<file path="src/rtl/mux_stream_pkg.sv">
`default_nettype none
// ============================================================================
// Module      : mux_stream_pkg
// Description : Shared types and helpers for the N-channel stream multiplexer
//               (mode encoding and round-robin pointer wrap).
// Revision    : 1.0 - initial release
// ============================================================================
package mux_stream_pkg;

  // Operating mode of the multiplexer, taken straight from the mode pin.
  typedef enum logic {
    MODE_SEL = 1'b0,   // channel picked by the sel input
    MODE_RR  = 1'b1    // fair round-robin across requesting channels
  } mux_mode_t;

  // Round-robin successor of a channel index: the channel after idx, wrapping
  // from the last channel (n-1) back to channel 0.
  function automatic int rr_next(input int idx, input int n);
    return (idx == n - 1) ? 0 : idx + 1;
  endfunction

endpackage : mux_stream_pkg
`default_nettype wire

</file>
<file path="src/rtl/mux_stream_rr_arbiter.sv">
`default_nettype none
// ============================================================================
// Module      : rr_arbiter
// Description : Combinational round-robin arbiter. Grants the first asserted
//               request found searching upward from ptr, wrapping N-1 -> 0.
//               Produces a one-hot grant, its index, and an any-grant flag.
// Revision    : 1.0 - initial release
// ============================================================================
module rr_arbiter #(
  parameter int N    = 4,
  parameter int SELW = $clog2(N)
) (
  input  logic [N-1:0]    req,
  input  logic [SELW-1:0] ptr,
  output logic [N-1:0]    grant,
  output logic [SELW-1:0] gidx,
  output logic            any
);

  // Rotating priority search: offset k visits channel (ptr + k) mod N; the
  // first requester wins. ptr is always < N, so one subtraction of N suffices.
  always_comb begin
    logic [SELW:0]   v_sum;
    logic [SELW-1:0] v_idx;
    grant = '0;
    gidx  = '0;
    any   = 1'b0;
    v_sum = '0;
    v_idx = '0;
    for (int k = 0; k < N; k++) begin
      v_sum = {1'b0, ptr} + (SELW+1)'(k);
      if (v_sum >= (SELW+1)'(N)) begin
        v_sum = v_sum - (SELW+1)'(N);
      end
      v_idx = v_sum[SELW-1:0];
      if (!any && req[v_idx]) begin
        grant[v_idx] = 1'b1;
        gidx         = v_idx;
        any          = 1'b1;
      end
    end
  end

endmodule : rr_arbiter
`default_nettype wire

</file>
<file path="src/rtl/mux_stream_rr.sv">
`default_nettype none
// ============================================================================
// Module      : mux_stream_rr
// Description : N-channel, WIDTH-bit valid/ready stream multiplexer with a
//               single registered output stage. Channel choice is either an
//               explicit select or fair round-robin. Full throughput: a
//               consumer pop and a new load may happen in the same cycle.
// Revision    : 1.0 - initial release
// ============================================================================
module mux_stream_rr
  import mux_stream_pkg::*;
#(
  parameter  int WIDTH = 4,
  parameter  int N     = 4,
  localparam int SELW  = $clog2(N)
) (
  input  logic                      clk,
  input  logic                      reset_n,
  input  logic                      mode,
  input  logic [SELW-1:0]           sel,
  input  logic [N-1:0]              in_valid,
  input  logic [N-1:0][WIDTH-1:0]   in_data,
  output logic [N-1:0]              in_ready,
  output logic                      out_valid,
  output logic [WIDTH-1:0]          out_data,
  output logic [SELW-1:0]           out_src,
  input  logic                      out_ready
);

  mux_mode_t       w_mode;
  logic [N-1:0]    w_sel_grant;
  logic [N-1:0]    w_rr_grant;
  logic [SELW-1:0] w_rr_gidx;
  logic            w_rr_any;
  logic [N-1:0]    w_grant;
  logic [SELW-1:0] w_gidx;
  logic            w_any;
  logic            w_load;
  logic            w_xfer;

  logic            r_out_valid;
  logic [WIDTH-1:0] r_out_data;
  logic [SELW-1:0] r_out_src;
  logic [SELW-1:0] r_ptr;

  assign w_mode = mux_mode_t'(mode);

  // The output register can take a new word when it is empty or being popped.
  assign w_load = ~r_out_valid | out_ready;

  // Explicit-select grant: each bit looks only at its own valid, so in_ready
  // never depends on another channel's valid. An out-of-range sel matches no
  // channel and therefore grants nothing.
  for (genvar gi = 0; gi < N; gi++) begin : g_sel
    assign w_sel_grant[gi] = in_valid[gi] & (sel == SELW'(gi));
  end

  rr_arbiter #(
    .N    (N),
    .SELW (SELW)
  ) u_rr_arbiter (
    .req   (in_valid),
    .ptr   (r_ptr),
    .grant (w_rr_grant),
    .gidx  (w_rr_gidx),
    .any   (w_rr_any)
  );

  // Mode mux: choose which grant source drives the handshake this cycle.
  always_comb begin
    w_grant = w_sel_grant;
    w_gidx  = sel;
    w_any   = |w_sel_grant;
    if (w_mode == MODE_RR) begin
      w_grant = w_rr_grant;
      w_gidx  = w_rr_gidx;
      w_any   = w_rr_any;
    end
  end

  assign w_xfer = w_any & w_load;

  // in_ready is forced low while reset is held so no producer sees an accept.
  assign in_ready = w_grant & {N{w_load & reset_n}};

  // Output register: load on transfer, drain on pop, otherwise hold.
  always_ff @(posedge clk or negedge reset_n) begin
    if (!reset_n) begin
      r_out_valid <= 1'b0;
      r_out_data  <= '0;
      r_out_src   <= '0;
    end else if (w_xfer) begin
      r_out_valid <= 1'b1;
      r_out_data  <= in_data[w_gidx];
      r_out_src   <= w_gidx;
    end else if (out_ready) begin
      r_out_valid <= 1'b0;
    end
  end

  // Round-robin pointer: moves just past the served channel, RR transfers only.
  always_ff @(posedge clk or negedge reset_n) begin
    if (!reset_n) begin
      r_ptr <= '0;
    end else if (w_xfer && (w_mode == MODE_RR)) begin
      r_ptr <= SELW'(rr_next(int'(w_gidx), N));
    end
  end

  assign out_valid = r_out_valid;
  assign out_data  = r_out_data;
  assign out_src   = r_out_src;

endmodule : mux_stream_rr
`default_nettype wire

</file>
<file path="config.mk">
export PLATFORM = ihp-sg13g2
export DESIGN_NAME = mux_stream_rr
export DESIGN_NICKNAME = d
export VERILOG_FILES = /design/src/rtl/mux_stream_pkg.sv /design/src/rtl/mux_stream_rr_arbiter.sv /design/src/rtl/mux_stream_rr.sv
export SDC_FILE = /design/constraint.sdc
export NUM_CORES = 1
export LEC_CHECK = 0
export BUFFER_PORTS_ARGS = -buffer_cell sg13g2_buf_2
export CORE_MARGIN = 20
export CORE_UTILIZATION = 25
export DETAILED_ROUTE_END_ITERATION = 10
export MAX_ROUTING_LAYER = Metal4
export PLACE_DENSITY = 0.46
export SYNTH_ARGS = -nofsm -noshare
export SYNTH_HDL_FRONTEND = slang
export SYNTH_HIERARCHICAL = 1
export SYNTH_SLANG_ARGS = --single-unit
</file>
<file path="constraint.sdc">
create_clock -name clk -period 1.5 [get_ports clk]
set_clock_uncertainty 0.15 [all_clocks]
set_input_delay 0.075 -clock clk [delete_from_list [all_inputs] [get_ports clk]]
set_output_delay 0.075 -clock clk [all_outputs]
set_load 0.01 [all_outputs]
</file>
---- After elaboration in Yosys (flattened, before gate mapping) ----
Index checks and enable logic that the tools add are counted.
operators by class
  add/sub/neg operators ................... 8
  multiply operators ...................... 0
  divide/modulo/power cells ............... 0
  $lt $le $gt $ge ......................... 13
  eq/ne operators ......................... 4
  shift-type cells ........................ 0
  muxes and demuxes ....................... 40
  bitwise gates (word level) .............. 12
  reduce and logical (&&, ||, !) cells .... 14
operators with widths
  cell                                                                                 count
  4-bit 2-to-1 mux                                                                     6
  2-bit 2-to-1 mux                                                                     10
  2-bit by 3-bit < comparator with 1-bit output, second input constant                 5
  1-bit 2-to-1 mux                                                                     15
  4-bit bitwise OR                                                                     3
  3-bit greater-or-equal comparator, second input constant                             3
  1-bit binary-select mux with 2-bit select                                            4
  4-bit binary-select mux with 2-bit select                                            1
  1-bit demux with 2-bit select                                                        4
  2-bit by 1-bit greater-or-equal comparator with 1-bit output, second input constant  4
  1-bit logical AND                                                                    8
  2-bit by 1-bit subtractor with 2-bit output, second input constant                   4
  2-bit by 2-bit adder with 3-bit output, second input constant                        2
  1-bit AND                                                                            6
  4-bit AND                                                                            1
  2-bit by 1-bit equality test with 1-bit output, second input constant                2
  2-bit equality test, second input constant                                           2
  4-bit OR reduction                                                                   1
  2-bit by 1-bit adder with 3-bit output, second input constant                        1
  2-bit by 3-bit greater-or-equal comparator with 1-bit output, second input constant  1
  1-bit zero test                                                                      3
  2-bit by 1-bit adder with 2-bit output, second input constant                        1
  2-bit zero test                                                                      1
  2-bit nonzero test                                                                   1
  2 further kinds                                                                      2
word-level totals
  bits in registers ....................... 9
  bits in latches ......................... 0
  bits in writable memories ............... 0
  ROM bits ................................ 0
  bits of input ports ..................... 26
  output and inout port bits .............. 11
  word-level logic and storage cells ...... 95
  memories kept ........................... 0

---- Longest topological paths before layout ----
Gate-level depths: netlist of the first run.
  depth after elaboration ................. 17
  mapped depth ............................ 7
  gate-level depth less buffers ........... 6

---- Hierarchy ----
The synthesis of the first run kept the hierarchy.
modules (own cells, without submodules)
  module         times used  cells each  area each (sq um)  sequential area each (sq um)
  mux_stream_rr  1           52          1,075.9            440.9
  rr_arbiter     1           32          312.1              0.0

---- Least setup slack after synthesis of the first run ----
Ideal clock, no wire load.
  path kind ............................... flip-flop to flip-flop
  start point ............................. register r_ptr[0]
  end point ............................... register r_out_data[0], in the netlist out_data[0]
  library setup time ...................... 0.122 ns
  data arrival time ....................... 0.984 ns
  data required time ...................... 1.228 ns
  path slack .............................. 0.244 ns
  stages on the path, launching flop included .. 8
  path buffers ............................ 1
  clock period less this slack ............ 1.256 ns
  path through ............................ dfrbpq_1 > nand2b_1 > a21oi_1 > a21oi_1 > mux2_1 > buf_2 > mux4_1 > mux2_1
on the way
  longest elaborated chain between the ends .. 17
  elaborated cells on any way between the ends .. 42
  classes of those cells .................. add/sub (7); order compare (4); mux (24); bitwise (1); reduce/logical (6)
RTL lines
  item                                                                                             line                         source
  start, declared                                                                                  mux_stream_rr.sv:44          logic [SELW-1:0] r_ptr;
  start signal, assigned                                                                           mux_stream_rr.sv:106         r_ptr <= SELW'(rr_next(int'(w_gidx), N));
  parallel branches: the longest is 13 deep, another holds 2-bit by 1-bit adder with 3-bit output  -
  2-bit 2-to-1 mux (*)                                                                             mux_stream_rr_arbiter.sv:36  if (!any && req[v_idx]) begin
  net w_rr_gidx[1]                                                                                 mux_stream_rr.sv:33          logic [SELW-1:0] w_rr_gidx;
  2-bit 2-to-1 mux (*)                                                                             mux_stream_rr.sv:74          if (w_mode == MODE_RR) begin
  4-bit binary-select mux with 2-bit select (*)                                                    mux_stream_rr.sv:94          r_out_data <= in_data[w_gidx];
  4-bit 2-to-1 mux (not written as such) (*)                                                       mux_stream_rr.sv:94
  end signal, assigned                                                                             mux_stream_rr.sv:94
  end, declared                                                                                    mux_stream_rr.sv:42          logic [WIDTH-1:0] r_out_data;
Mark *: on every way through the listed nets, which the timed path passes. The select of a mux whose other input is x is not followed.
A chain may end at the register's enable or synchronous reset.

---- Final worst setup path of the first run ----
  start point ............................. register r_ptr[1]
  end point ............................... output port in_ready[0]
on the way
  longest elaborated chain between the ends .. 16
  elaborated cells on any way between the ends .. 61
  classes of those cells .................. add/sub (7); order compare (12); mux (28); bitwise (4); reduce/logical (10)
RTL lines
  item                                                                                             line                         source
  parallel branches: the longest is 13 deep, another holds 2-bit by 1-bit adder with 3-bit output  -
  4-bit 2-to-1 mux (*)                                                                             mux_stream_rr_arbiter.sv:36
  net w_rr_grant[0]                                                                                mux_stream_rr.sv:32          logic [N-1:0] w_rr_grant;
  4-bit 2-to-1 mux (*)                                                                             mux_stream_rr.sv:74
  4-bit AND (*)                                                                                    mux_stream_rr.sv:84          assign in_ready = w_grant & {N{w_load & reset_n}};
  end, declared                                                                                    mux_stream_rr.sv:23          output logic [N-1:0] in_ready,
Marked as above.

==> impl_metrics.xml, run 1 <==
<?xml version="1.0" encoding="UTF-8"?>
<metrics>
  <group name="status">
    <metric name="status" unit="">complete, no violations</metric>
  </group>
  <group name="logic_synthesis">
    <metric name="synth_top_cell_by_area" unit="">sg13g2_dfrbpq_1</metric>
    <metric name="syn-num-nets" unit="">110</metric>
    <metric name="synth_compound_gate_area_share" unit="%">14.4</metric>
    <metric name="synthDistinctLibCells" unit="">23</metric>
    <metric name="mean_post_synth_cell_area" unit="um^2">16.5</metric>
    <metric name="post_synth_main_area_contributors" unit="">sg13g2_dfrbpq_1, sg13g2_mux4_1, sg13g2_mux2_1</metric>
    <metric name="synth_comb_area_leader" unit="">multiplexers</metric>
    <metric name="syn-cell-area" unit="um^2">1390</metric>
    <metric name="synth-seq-cells" unit="">9</metric>
    <metric name="netlist.area_leader.share" unit="%">31.8</metric>
    <metric name="yosys.area_share.xor_xnor" unit="%">1.05</metric>
    <metric name="post_synth_inst_count" unit="">84</metric>
    <metric name="synth_sequential_area_ratio" unit="%">31.8</metric>
    <metric name="synth-simple-area-share" unit="%">20.9</metric>
    <metric name="synth.mux.area_fraction" unit="%">25.5</metric>
    <metric name="ys.warnings.count" unit="">4</metric>
  </group>
  <group name="sta">
    <metric name="part_of_the_cycle_the_worst_path_needs" unit="%">90.2</metric>
    <metric name="fin_tns_setup" unit="ns">0</metric>
    <metric name="achievable-frequency" unit="MHz">739</metric>
    <metric name="rsz_0062_raised_after_global_routing" unit="">no</metric>
    <metric name="finalCriticalPeriod" unit="ns">1.35</metric>
    <metric name="timing_worst_slew_pin_value" unit="ns">0.301</metric>
    <metric name="hold_viol" unit="">0</metric>
    <metric name="max-slew-margin-rel" unit="%">88.0</metric>
    <metric name="setup_viol" unit="">0</metric>
    <metric name="report.final.slew_viol_count" unit="">0</metric>
    <metric name="number_of_max_fanout_violations_in_the_final_report" unit="">0</metric>
    <metric name="timing.final.ws_setup" unit="ns">0.148</metric>
  </group>
  <group name="global_routing">
    <metric name="sum_of_overflow_across_all_layers_after_global_routing" unit="">0</metric>
    <metric name="grt_pass1_wl" unit="um">5210</metric>
    <metric name="grt_start_max_net_pins" unit="">9</metric>
    <metric name="first_global_vias" unit="">838</metric>
    <metric name="antenna_violations_before_repair" unit="">0</metric>
    <metric name="grtUsageTotal" unit="%">5.11</metric>
  </group>
  <group name="power">
    <metric name="power.density_cell_area" unit="nW/um^2">563</metric>
    <metric name="vdd_ir_drop_max" unit="mV">1.08</metric>
    <metric name="total_power" unit="mW">1.01</metric>
    <metric name="total_leakage_power" unit="nW">228</metric>
  </group>
  <group name="floorplanning">
    <metric name="tapcell.inserted" unit="">0</metric>
    <metric name="core_area" unit="um^2">5310</metric>
    <metric name="die_area" unit="um^2">13100</metric>
    <metric name="die_h" unit="um">115</metric>
    <metric name="die_w" unit="um">115</metric>
    <metric name="std_cell_rows" unit="">19</metric>
    <metric name="floorplan.io_pins" unit="">37</metric>
    <metric name="floorplan.initialDensity" unit="%">26.1</metric>
  </group>
  <group name="worst_setup_path">
    <metric name="critical_path.reg2reg.endpoint" unit="">out_data[0]</metric>
    <metric name="cp-start-kind" unit="">flip-flop</metric>
    <metric name="cp_data_arrival_time" unit="ns">1.13</metric>
    <metric name="reg2reg_slack" unit="ns">0.15</metric>
    <metric name="slowest_stage" unit="">sg13g2_dfrbpq_1</metric>
    <metric name="cp_common_cell" unit="">sg13g2_nor2_1</metric>
    <metric name="timing.critical_path.fanout_max" unit="">8</metric>
    <metric name="worstSetupEndpoint" unit="">in_ready[0]</metric>
    <metric name="worstSetupPathType" unit="">flip-flop to output port</metric>
    <metric name="r2r_cells" unit="">6</metric>
    <metric name="crit_start" unit="">r_ptr[1]</metric>
    <metric name="timing.rr.start" unit="">r_ptr[1]</metric>
    <metric name="endpoint_kind" unit="">output port</metric>
    <metric name="critical-path-max-stage-delay" unit="ns">0.24</metric>
    <metric name="cp_data_required_time" unit="ns">1.27</metric>
    <metric name="cp_cell_sequence" unit="">buf_1, nor2b_1, a221oi_1, nor2_1, a22oi_1, nor2_1, buf_2</metric>
  </group>
  <group name="clock_network">
    <metric name="cts_post_setup_buffers_inserted" unit="">0</metric>
    <metric name="clk_pin_slew" unit="ns">0.04</metric>
    <metric name="cts.path.max_buffers" unit="">2</metric>
    <metric name="clock_sink_count" unit="">9</metric>
    <metric name="root_buffer" unit="">sg13g2_buf_4</metric>
    <metric name="cts_tree" unit="">built</metric>
    <metric name="clk-insertion-delay-late" unit="ns">0.16</metric>
    <metric name="cts_made_buffers" unit="">3</metric>
    <metric name="ctsHtreeMaxLevel" unit="">1</metric>
  </group>
  <group name="place">
    <metric name="numPortBuffers" unit="">36</metric>
    <metric name="dpl_worst_slack" unit="ns">0.0616</metric>
    <metric name="dpl.hpwl" unit="um">3010</metric>
    <metric name="finalWeightedCongestion" unit="">0.673</metric>
    <metric name="placement.cell_area" unit="um^2">1710</metric>
  </group>
  <group name="finish">
    <metric name="layout.cells.most_common_list" unit="">sg13g2_buf_2, sg13g2_dfrbpq_1</metric>
    <metric name="finalNetCount" unit="">157</metric>
    <metric name="n_antenna_cell" unit="">0</metric>
    <metric name="final_core_utilization" unit="%">33.8</metric>
    <metric name="layout-area-overhead-vs-synth" unit="%">29.3</metric>
    <metric name="fraction_of_layout_cells_with_a_size_suffix_above_1" unit="%">33.1</metric>
    <metric name="final_common_cell" unit="">sg13g2_buf_2</metric>
    <metric name="fin_area" unit="um^2">1790</metric>
  </group>
  <group name="detailed_routing">
    <metric name="route.detailed.vias_per_inst" unit="">5.92</metric>
    <metric name="wl_per_cell" unit="um">27.0</metric>
    <metric name="iteration_0_drc_markers" unit="">49</metric>
    <metric name="drt_first_pass_iters" unit="">4</metric>
    <metric name="detail-route-antenna-nets" unit="">0</metric>
    <metric name="dr_total_vias" unit="">770</metric>
    <metric name="remaining_drc_errors" unit="">0</metric>
    <metric name="totalWireLength" unit="um">3510</metric>
  </group>
  <group name="job">
    <metric name="maxCapViolCount" unit="">0</metric>
  </group>
  <group name="worst_hold_path">
    <metric name="timing.hold.worst.class" unit="">input pin to flip-flop</metric>
  </group>
</metrics>
-- critical path: cells and delay by family, from the launching register on --
family	cells	cell delay, ns
simple gates	3	0.28
buf+inv	2	0.27
flops	1	0.24
compound gates	2	0.17
-- synthesized netlist by cell type --
cell,number
sg13g2_dfrbpq_1,9
sg13g2_mux2_1,9
sg13g2_a21oi_1,8
sg13g2_nor2_1,8
sg13g2_nor2b_1,8
sg13g2_inv_1,6
sg13g2_mux4_1,5
sg13g2_o21ai_1,5
sg13g2_a221oi_1,4
sg13g2_nand2_1,4
sg13g2_nand2b_1,4
sg13g2_buf_8,2
sg13g2_nand3_1,2
sg13g2_a21o_1,1
sg13g2_a22oi_1,1
sg13g2_and3_1,1
sg13g2_buf_2,1
sg13g2_nand3b_1,1
sg13g2_nor2_2,1
sg13g2_nor3_1,1
sg13g2_nor3_2,1
sg13g2_or4_1,1
sg13g2_xnor2_1,1
-- flip-flops by register name, summed over array words and instances, names as in the netlist --
signal and flops:
out_data 4, out_valid 1, out_src 2, r_ptr 2
-- stage by stage --
stage | cells | hold WS [ns]
2_1_floorplan | 84 | 0.0220
5_1_grt | 130 | 0.0816
3_3_place_gp | 124 | 0.148
4_1_cts | 130 | 0.0447
3_5_place_dp | 124 | 0.138
6_report | 130 | 0.0447
-- worst min-delay path by stage --
stage | start | endpoint | slack, ns | cells past startpoint
finish | mode | out_valid | 0.04 | 3
global route | mode | out_valid | 0.08 | 3
floorplan | reset_n | out_data[0] | 0.02 | 0
global placement | reset_n | out_data[3] | 0.15 | 1
CTS | mode | out_valid | 0.04 | 3
detailed placement | reset_n | r_ptr[1] | 0.14 | 1
-- layout make-up --
| cell class | count | area [um^2] |
|---|---|---|
| timing repair buffer | 45 | 412 |
| sequential | 9 | 441 |
| fill | 361 | 3510 |
| clock buffer | 3 | 43.5 |
| inverter | 6 | 32.7 |
| multi-input combinational | 66 | 860 |
| clock inverter | 1 | 5.44 |
-- routing by layer --
metal   vias up  wire length (um)  GRT usage, %
Metal3        4              1990          7.02
Metal4        0                15             0
Metal5        -                 0             -
Metal1      413                 -             -
Metal2      353              1510          7.68
-- report_power, final --
part | switching (mW) | internal [mW] | total [mW]
clock | 0.0513 | 0.0752 | 0.127
combinational | 0.179 | 0.226 | 0.404
sequential | 0.0405 | 0.439 | 0.479
-- cells by family (layout without fill, tap and decap cells) --
| family | after synthesis | count (layout) |
|---|---|---|
| mux | 14 | 14 |
| simple gates | 32 | 32 |
| xor+xnor | 1 | 1 |
| compound gates | 19 | 19 |
| buf+inv | 9 | 55 |
| flops | 9 | 9 |
-- timing repair --
item	CTS	global route
endpoints found under the hold margin	4	0
gates resized for setup	0	1
hold buffers	2	0
endpoints found under the setup margin	0	4
(Power assumes the default switching activity.)
==> run 2: changes to the inputs <==
--- a/config.mk
+++ b/config.mk
@@ -11,6 +11,7 @@
 export DETAILED_ROUTE_END_ITERATION = 10
 export MAX_ROUTING_LAYER = Metal4
 export PLACE_DENSITY = 0.46
+export RECOVER_POWER = 50
 export SYNTH_ARGS = -nofsm -noshare
 export SYNTH_HDL_FRONTEND = slang
 export SYNTH_HIERARCHICAL = 1
==> impl_metrics.xml, run 2 (same netlist as run 1, synthesis figures left out) <==
<?xml version="1.0" encoding="UTF-8"?>
<metrics>
  <group name="sta">
    <metric name="finalCriticalPeriod" unit="ns">1.35</metric>
    <metric name="timing_worst_slew_pin_value" unit="ns">0.303</metric>
    <metric name="number_of_max_fanout_violations_in_the_final_report" unit="">0</metric>
    <metric name="achievable-frequency" unit="MHz">739</metric>
    <metric name="max-slew-margin-rel" unit="%">87.9</metric>
    <metric name="setup_viol" unit="">0</metric>
    <metric name="worst_hold_slack_across_all_endpoints" unit="ns">0.0447</metric>
    <metric name="fin_tns_setup" unit="ns">0</metric>
    <metric name="part_of_the_cycle_the_worst_path_needs" unit="%">90.2</metric>
    <metric name="report.final.slew_viol_count" unit="">0</metric>
    <metric name="hold_viol" unit="">0</metric>
    <metric name="rsz_0062_raised_after_global_routing" unit="">no</metric>
  </group>
  <group name="power">
    <metric name="vdd_ir_drop_max" unit="mV">1.06</metric>
    <metric name="switching_power" unit="mW">0.269</metric>
    <metric name="total_leakage_power" unit="nW">228</metric>
    <metric name="share_comb_of_total_power" unit="%">39.3</metric>
    <metric name="seqPwrFrac" unit="%">48.0</metric>
    <metric name="cell_internal_pwr" unit="mW">0.727</metric>
    <metric name="netSwitchingFraction" unit="%">27.0</metric>
    <metric name="total_power" unit="mW">0.996</metric>
    <metric name="power.density_cell_area" unit="nW/um^2">560</metric>
    <metric name="clock_network_fraction_of_total_power" unit="%">12.7</metric>
  </group>
  <group name="worst_setup_path">
    <metric name="r2r_cells" unit="">6</metric>
    <metric name="timing.rr.start" unit="">r_ptr[1]</metric>
    <metric name="cp-start-kind" unit="">flip-flop</metric>
    <metric name="reg2reg_slack" unit="ns">0.15</metric>
    <metric name="cp_data_arrival_time" unit="ns">1.13</metric>
    <metric name="crit_start" unit="">r_ptr[1]</metric>
    <metric name="cell_family_contributing_the_most_delay_on_the_critical_path" unit="">simple AND/OR/NAND/NOR gates</metric>
    <metric name="timing.critical_path.fanout_max" unit="">8</metric>
    <metric name="worstSetupEndpoint" unit="">in_ready[0]</metric>
    <metric name="critical_path.reg2reg.endpoint" unit="">out_data[0]</metric>
    <metric name="cp_cell_sequence" unit="">buf_1, nor2b_1, a221oi_1, nor2_1, a22oi_1, nor2_1, buf_2</metric>
    <metric name="timing.critical_path.depth" unit="">7</metric>
    <metric name="crit_buf_inv" unit="">2</metric>
    <metric name="slowest_stage" unit="">sg13g2_dfrbpq_1</metric>
    <metric name="cp_common_cell" unit="">sg13g2_nor2_1</metric>
    <metric name="critical-path-max-stage-delay" unit="ns">0.24</metric>
    <metric name="worstSetupPathType" unit="">flip-flop to output port</metric>
    <metric name="cp_data_required_time" unit="ns">1.27</metric>
    <metric name="endpoint_kind" unit="">output port</metric>
  </group>
  <group name="detailed_routing">
    <metric name="route.metal3.wl" unit="um">1970</metric>
    <metric name="detailroute.wirelength.metal4" unit="um">25</metric>
    <metric name="wl_per_cell" unit="um">26.9</metric>
    <metric name="route.detailed.vias_per_inst" unit="">5.99</metric>
    <metric name="remaining_drc_errors" unit="">0</metric>
    <metric name="detail-route-antenna-nets" unit="">0</metric>
    <metric name="totalWireLength" unit="um">3500</metric>
    <metric name="drt_first_pass_iters" unit="">4</metric>
    <metric name="iteration_0_drc_markers" unit="">36</metric>
    <metric name="metal2_length" unit="um">1500</metric>
    <metric name="top_layer_used" unit="">Metal4</metric>
    <metric name="dr_total_vias" unit="">779</metric>
  </group>
  <group name="place">
    <metric name="finalWeightedCongestion" unit="">0.673</metric>
    <metric name="numPortBuffers" unit="">36</metric>
    <metric name="placement.cell_area" unit="um^2">1710</metric>
    <metric name="dpl.hpwl" unit="um">3010</metric>
  </group>
  <group name="finish">
    <metric name="fin_area" unit="um^2">1780</metric>
    <metric name="layout-area-overhead-vs-synth" unit="%">28.1</metric>
    <metric name="seqCellArea" unit="um^2">441</metric>
    <metric name="layout.cells.most_common_list" unit="">sg13g2_buf_2, sg13g2_buf_1, sg13g2_dfrbpq_1</metric>
    <metric name="largest_register_ffs" unit="">4</metric>
    <metric name="n_antenna_cell" unit="">0</metric>
    <metric name="multi_input_area" unit="um^2">860</metric>
    <metric name="fraction_of_layout_cells_with_a_size_suffix_above_1" unit="%">26.2</metric>
    <metric name="fillers" unit="">366</metric>
    <metric name="final_common_cell" unit="">sg13g2_buf_2</metric>
    <metric name="finalNetCount" unit="">157</metric>
  </group>
  <group name="global_routing">
    <metric name="grt_start_max_net_pins" unit="">9</metric>
    <metric name="first_global_vias" unit="">838</metric>
    <metric name="grtUsageTotal" unit="%">5.11</metric>
    <metric name="antenna_violations_before_repair" unit="">0</metric>
    <metric name="grt_pass1_wl" unit="um">5210</metric>
    <metric name="sum_of_overflow_across_all_layers_after_global_routing" unit="">0</metric>
  </group>
  <group name="clock_network">
    <metric name="cts_made_buffers" unit="">3</metric>
    <metric name="cts.path.max_buffers" unit="">2</metric>
    <metric name="ctsHtreeMaxLevel" unit="">1</metric>
    <metric name="clk_pin_slew" unit="ns">0.04</metric>
    <metric name="clk-insertion-delay-late" unit="ns">0.16</metric>
    <metric name="clock_sink_count" unit="">9</metric>
    <metric name="root_buffer" unit="">sg13g2_buf_4</metric>
    <metric name="cts_tree" unit="">built</metric>
    <metric name="cts_post_setup_buffers_inserted" unit="">0</metric>
  </group>
  <group name="floorplanning">
    <metric name="tapcell.inserted" unit="">0</metric>
    <metric name="core_area" unit="um^2">5310</metric>
    <metric name="floorplan.initialDensity" unit="%">26.1</metric>
    <metric name="die_w" unit="um">115</metric>
    <metric name="die_h" unit="um">115</metric>
    <metric name="std_cell_rows" unit="">19</metric>
    <metric name="die_area" unit="um^2">13100</metric>
    <metric name="floorplan.io_pins" unit="">37</metric>
  </group>
  <group name="worst_hold_path">
    <metric name="timing.hold.worst.class" unit="">input pin to flip-flop</metric>
  </group>
  <group name="job">
    <metric name="maxCapViolCount" unit="">0</metric>
  </group>
  <group name="status">
    <metric name="status" unit="">complete, no violations</metric>
  </group>
</metrics>
-- run 2: stage by stage --
stage | setup WS [ns] | utilization [%] | std cells
final | 0.147 | 33.5 | 130
after global routing | 0.0121 | 33.5 | 130
after CTS | 0.0340 | 33.8 | 130
after detailed placement | 0.0616 | 32.2 | 124
after global placement | 0.125 | 32.2 | 124
after floorplan | 0.244 | - | 84
-- run 2: timing repair --
item | 4_1_cts | 5_1_grt
hold endpoints to repair | 4 | 0
hold buffers | 2 | 0
gates resized for setup | 0 | 1
setup endpoints to repair | 0 | 4
-- run 2: per-layer routing --
layer | track usage (%) | vias up
Metal1 | - | 413
Metal2 | 7.68 | 359
Metal3 | 7.02 | 7
Metal4 | 0 | 0
Metal5 | - | -
-- run 2: worst min-delay path by stage --
stage	from	endpoint	slack, ns	cells past startpoint
6_report	mode	out_valid	0.04	3
2_1_floorplan	reset_n	out_data[0]	0.02	0
4_1_cts	mode	out_valid	0.04	3
5_1_grt	mode	out_valid	0.08	3
3_3_place_gp	reset_n	out_data[3]	0.15	1
3_5_place_dp	reset_n	r_ptr[1]	0.14	1
-- run 2: worst min-delay path: stages --
cell and delay (ns):
sg13g2_buf_2 0.09, sg13g2_nor2_2 0.09, sg13g2_o21ai_1 0.07
-- run 2: final cells by class --
cell class,instances,area share (%)
multi-input combinational,66,48.4
sequential,9,24.8
timing repair buffer,45,22.2
clock buffer,3,2.45
inverter,6,1.84
clock inverter,1,0.306
-- run 2: power by group through the flow --
stage / sequential (mW) / clock, mW / combinational [mW]
after floorplan: 0.486 / 0 / 0.284
after global placement: 0.479 / 0 / 0.403
after detailed placement: 0.483 / 0 / 0.404
after CTS: 0.482 / 0.130 / 0.408
after global routing: 0.490 / 0.139 / 0.429
final: 0.478 / 0.126 / 0.392
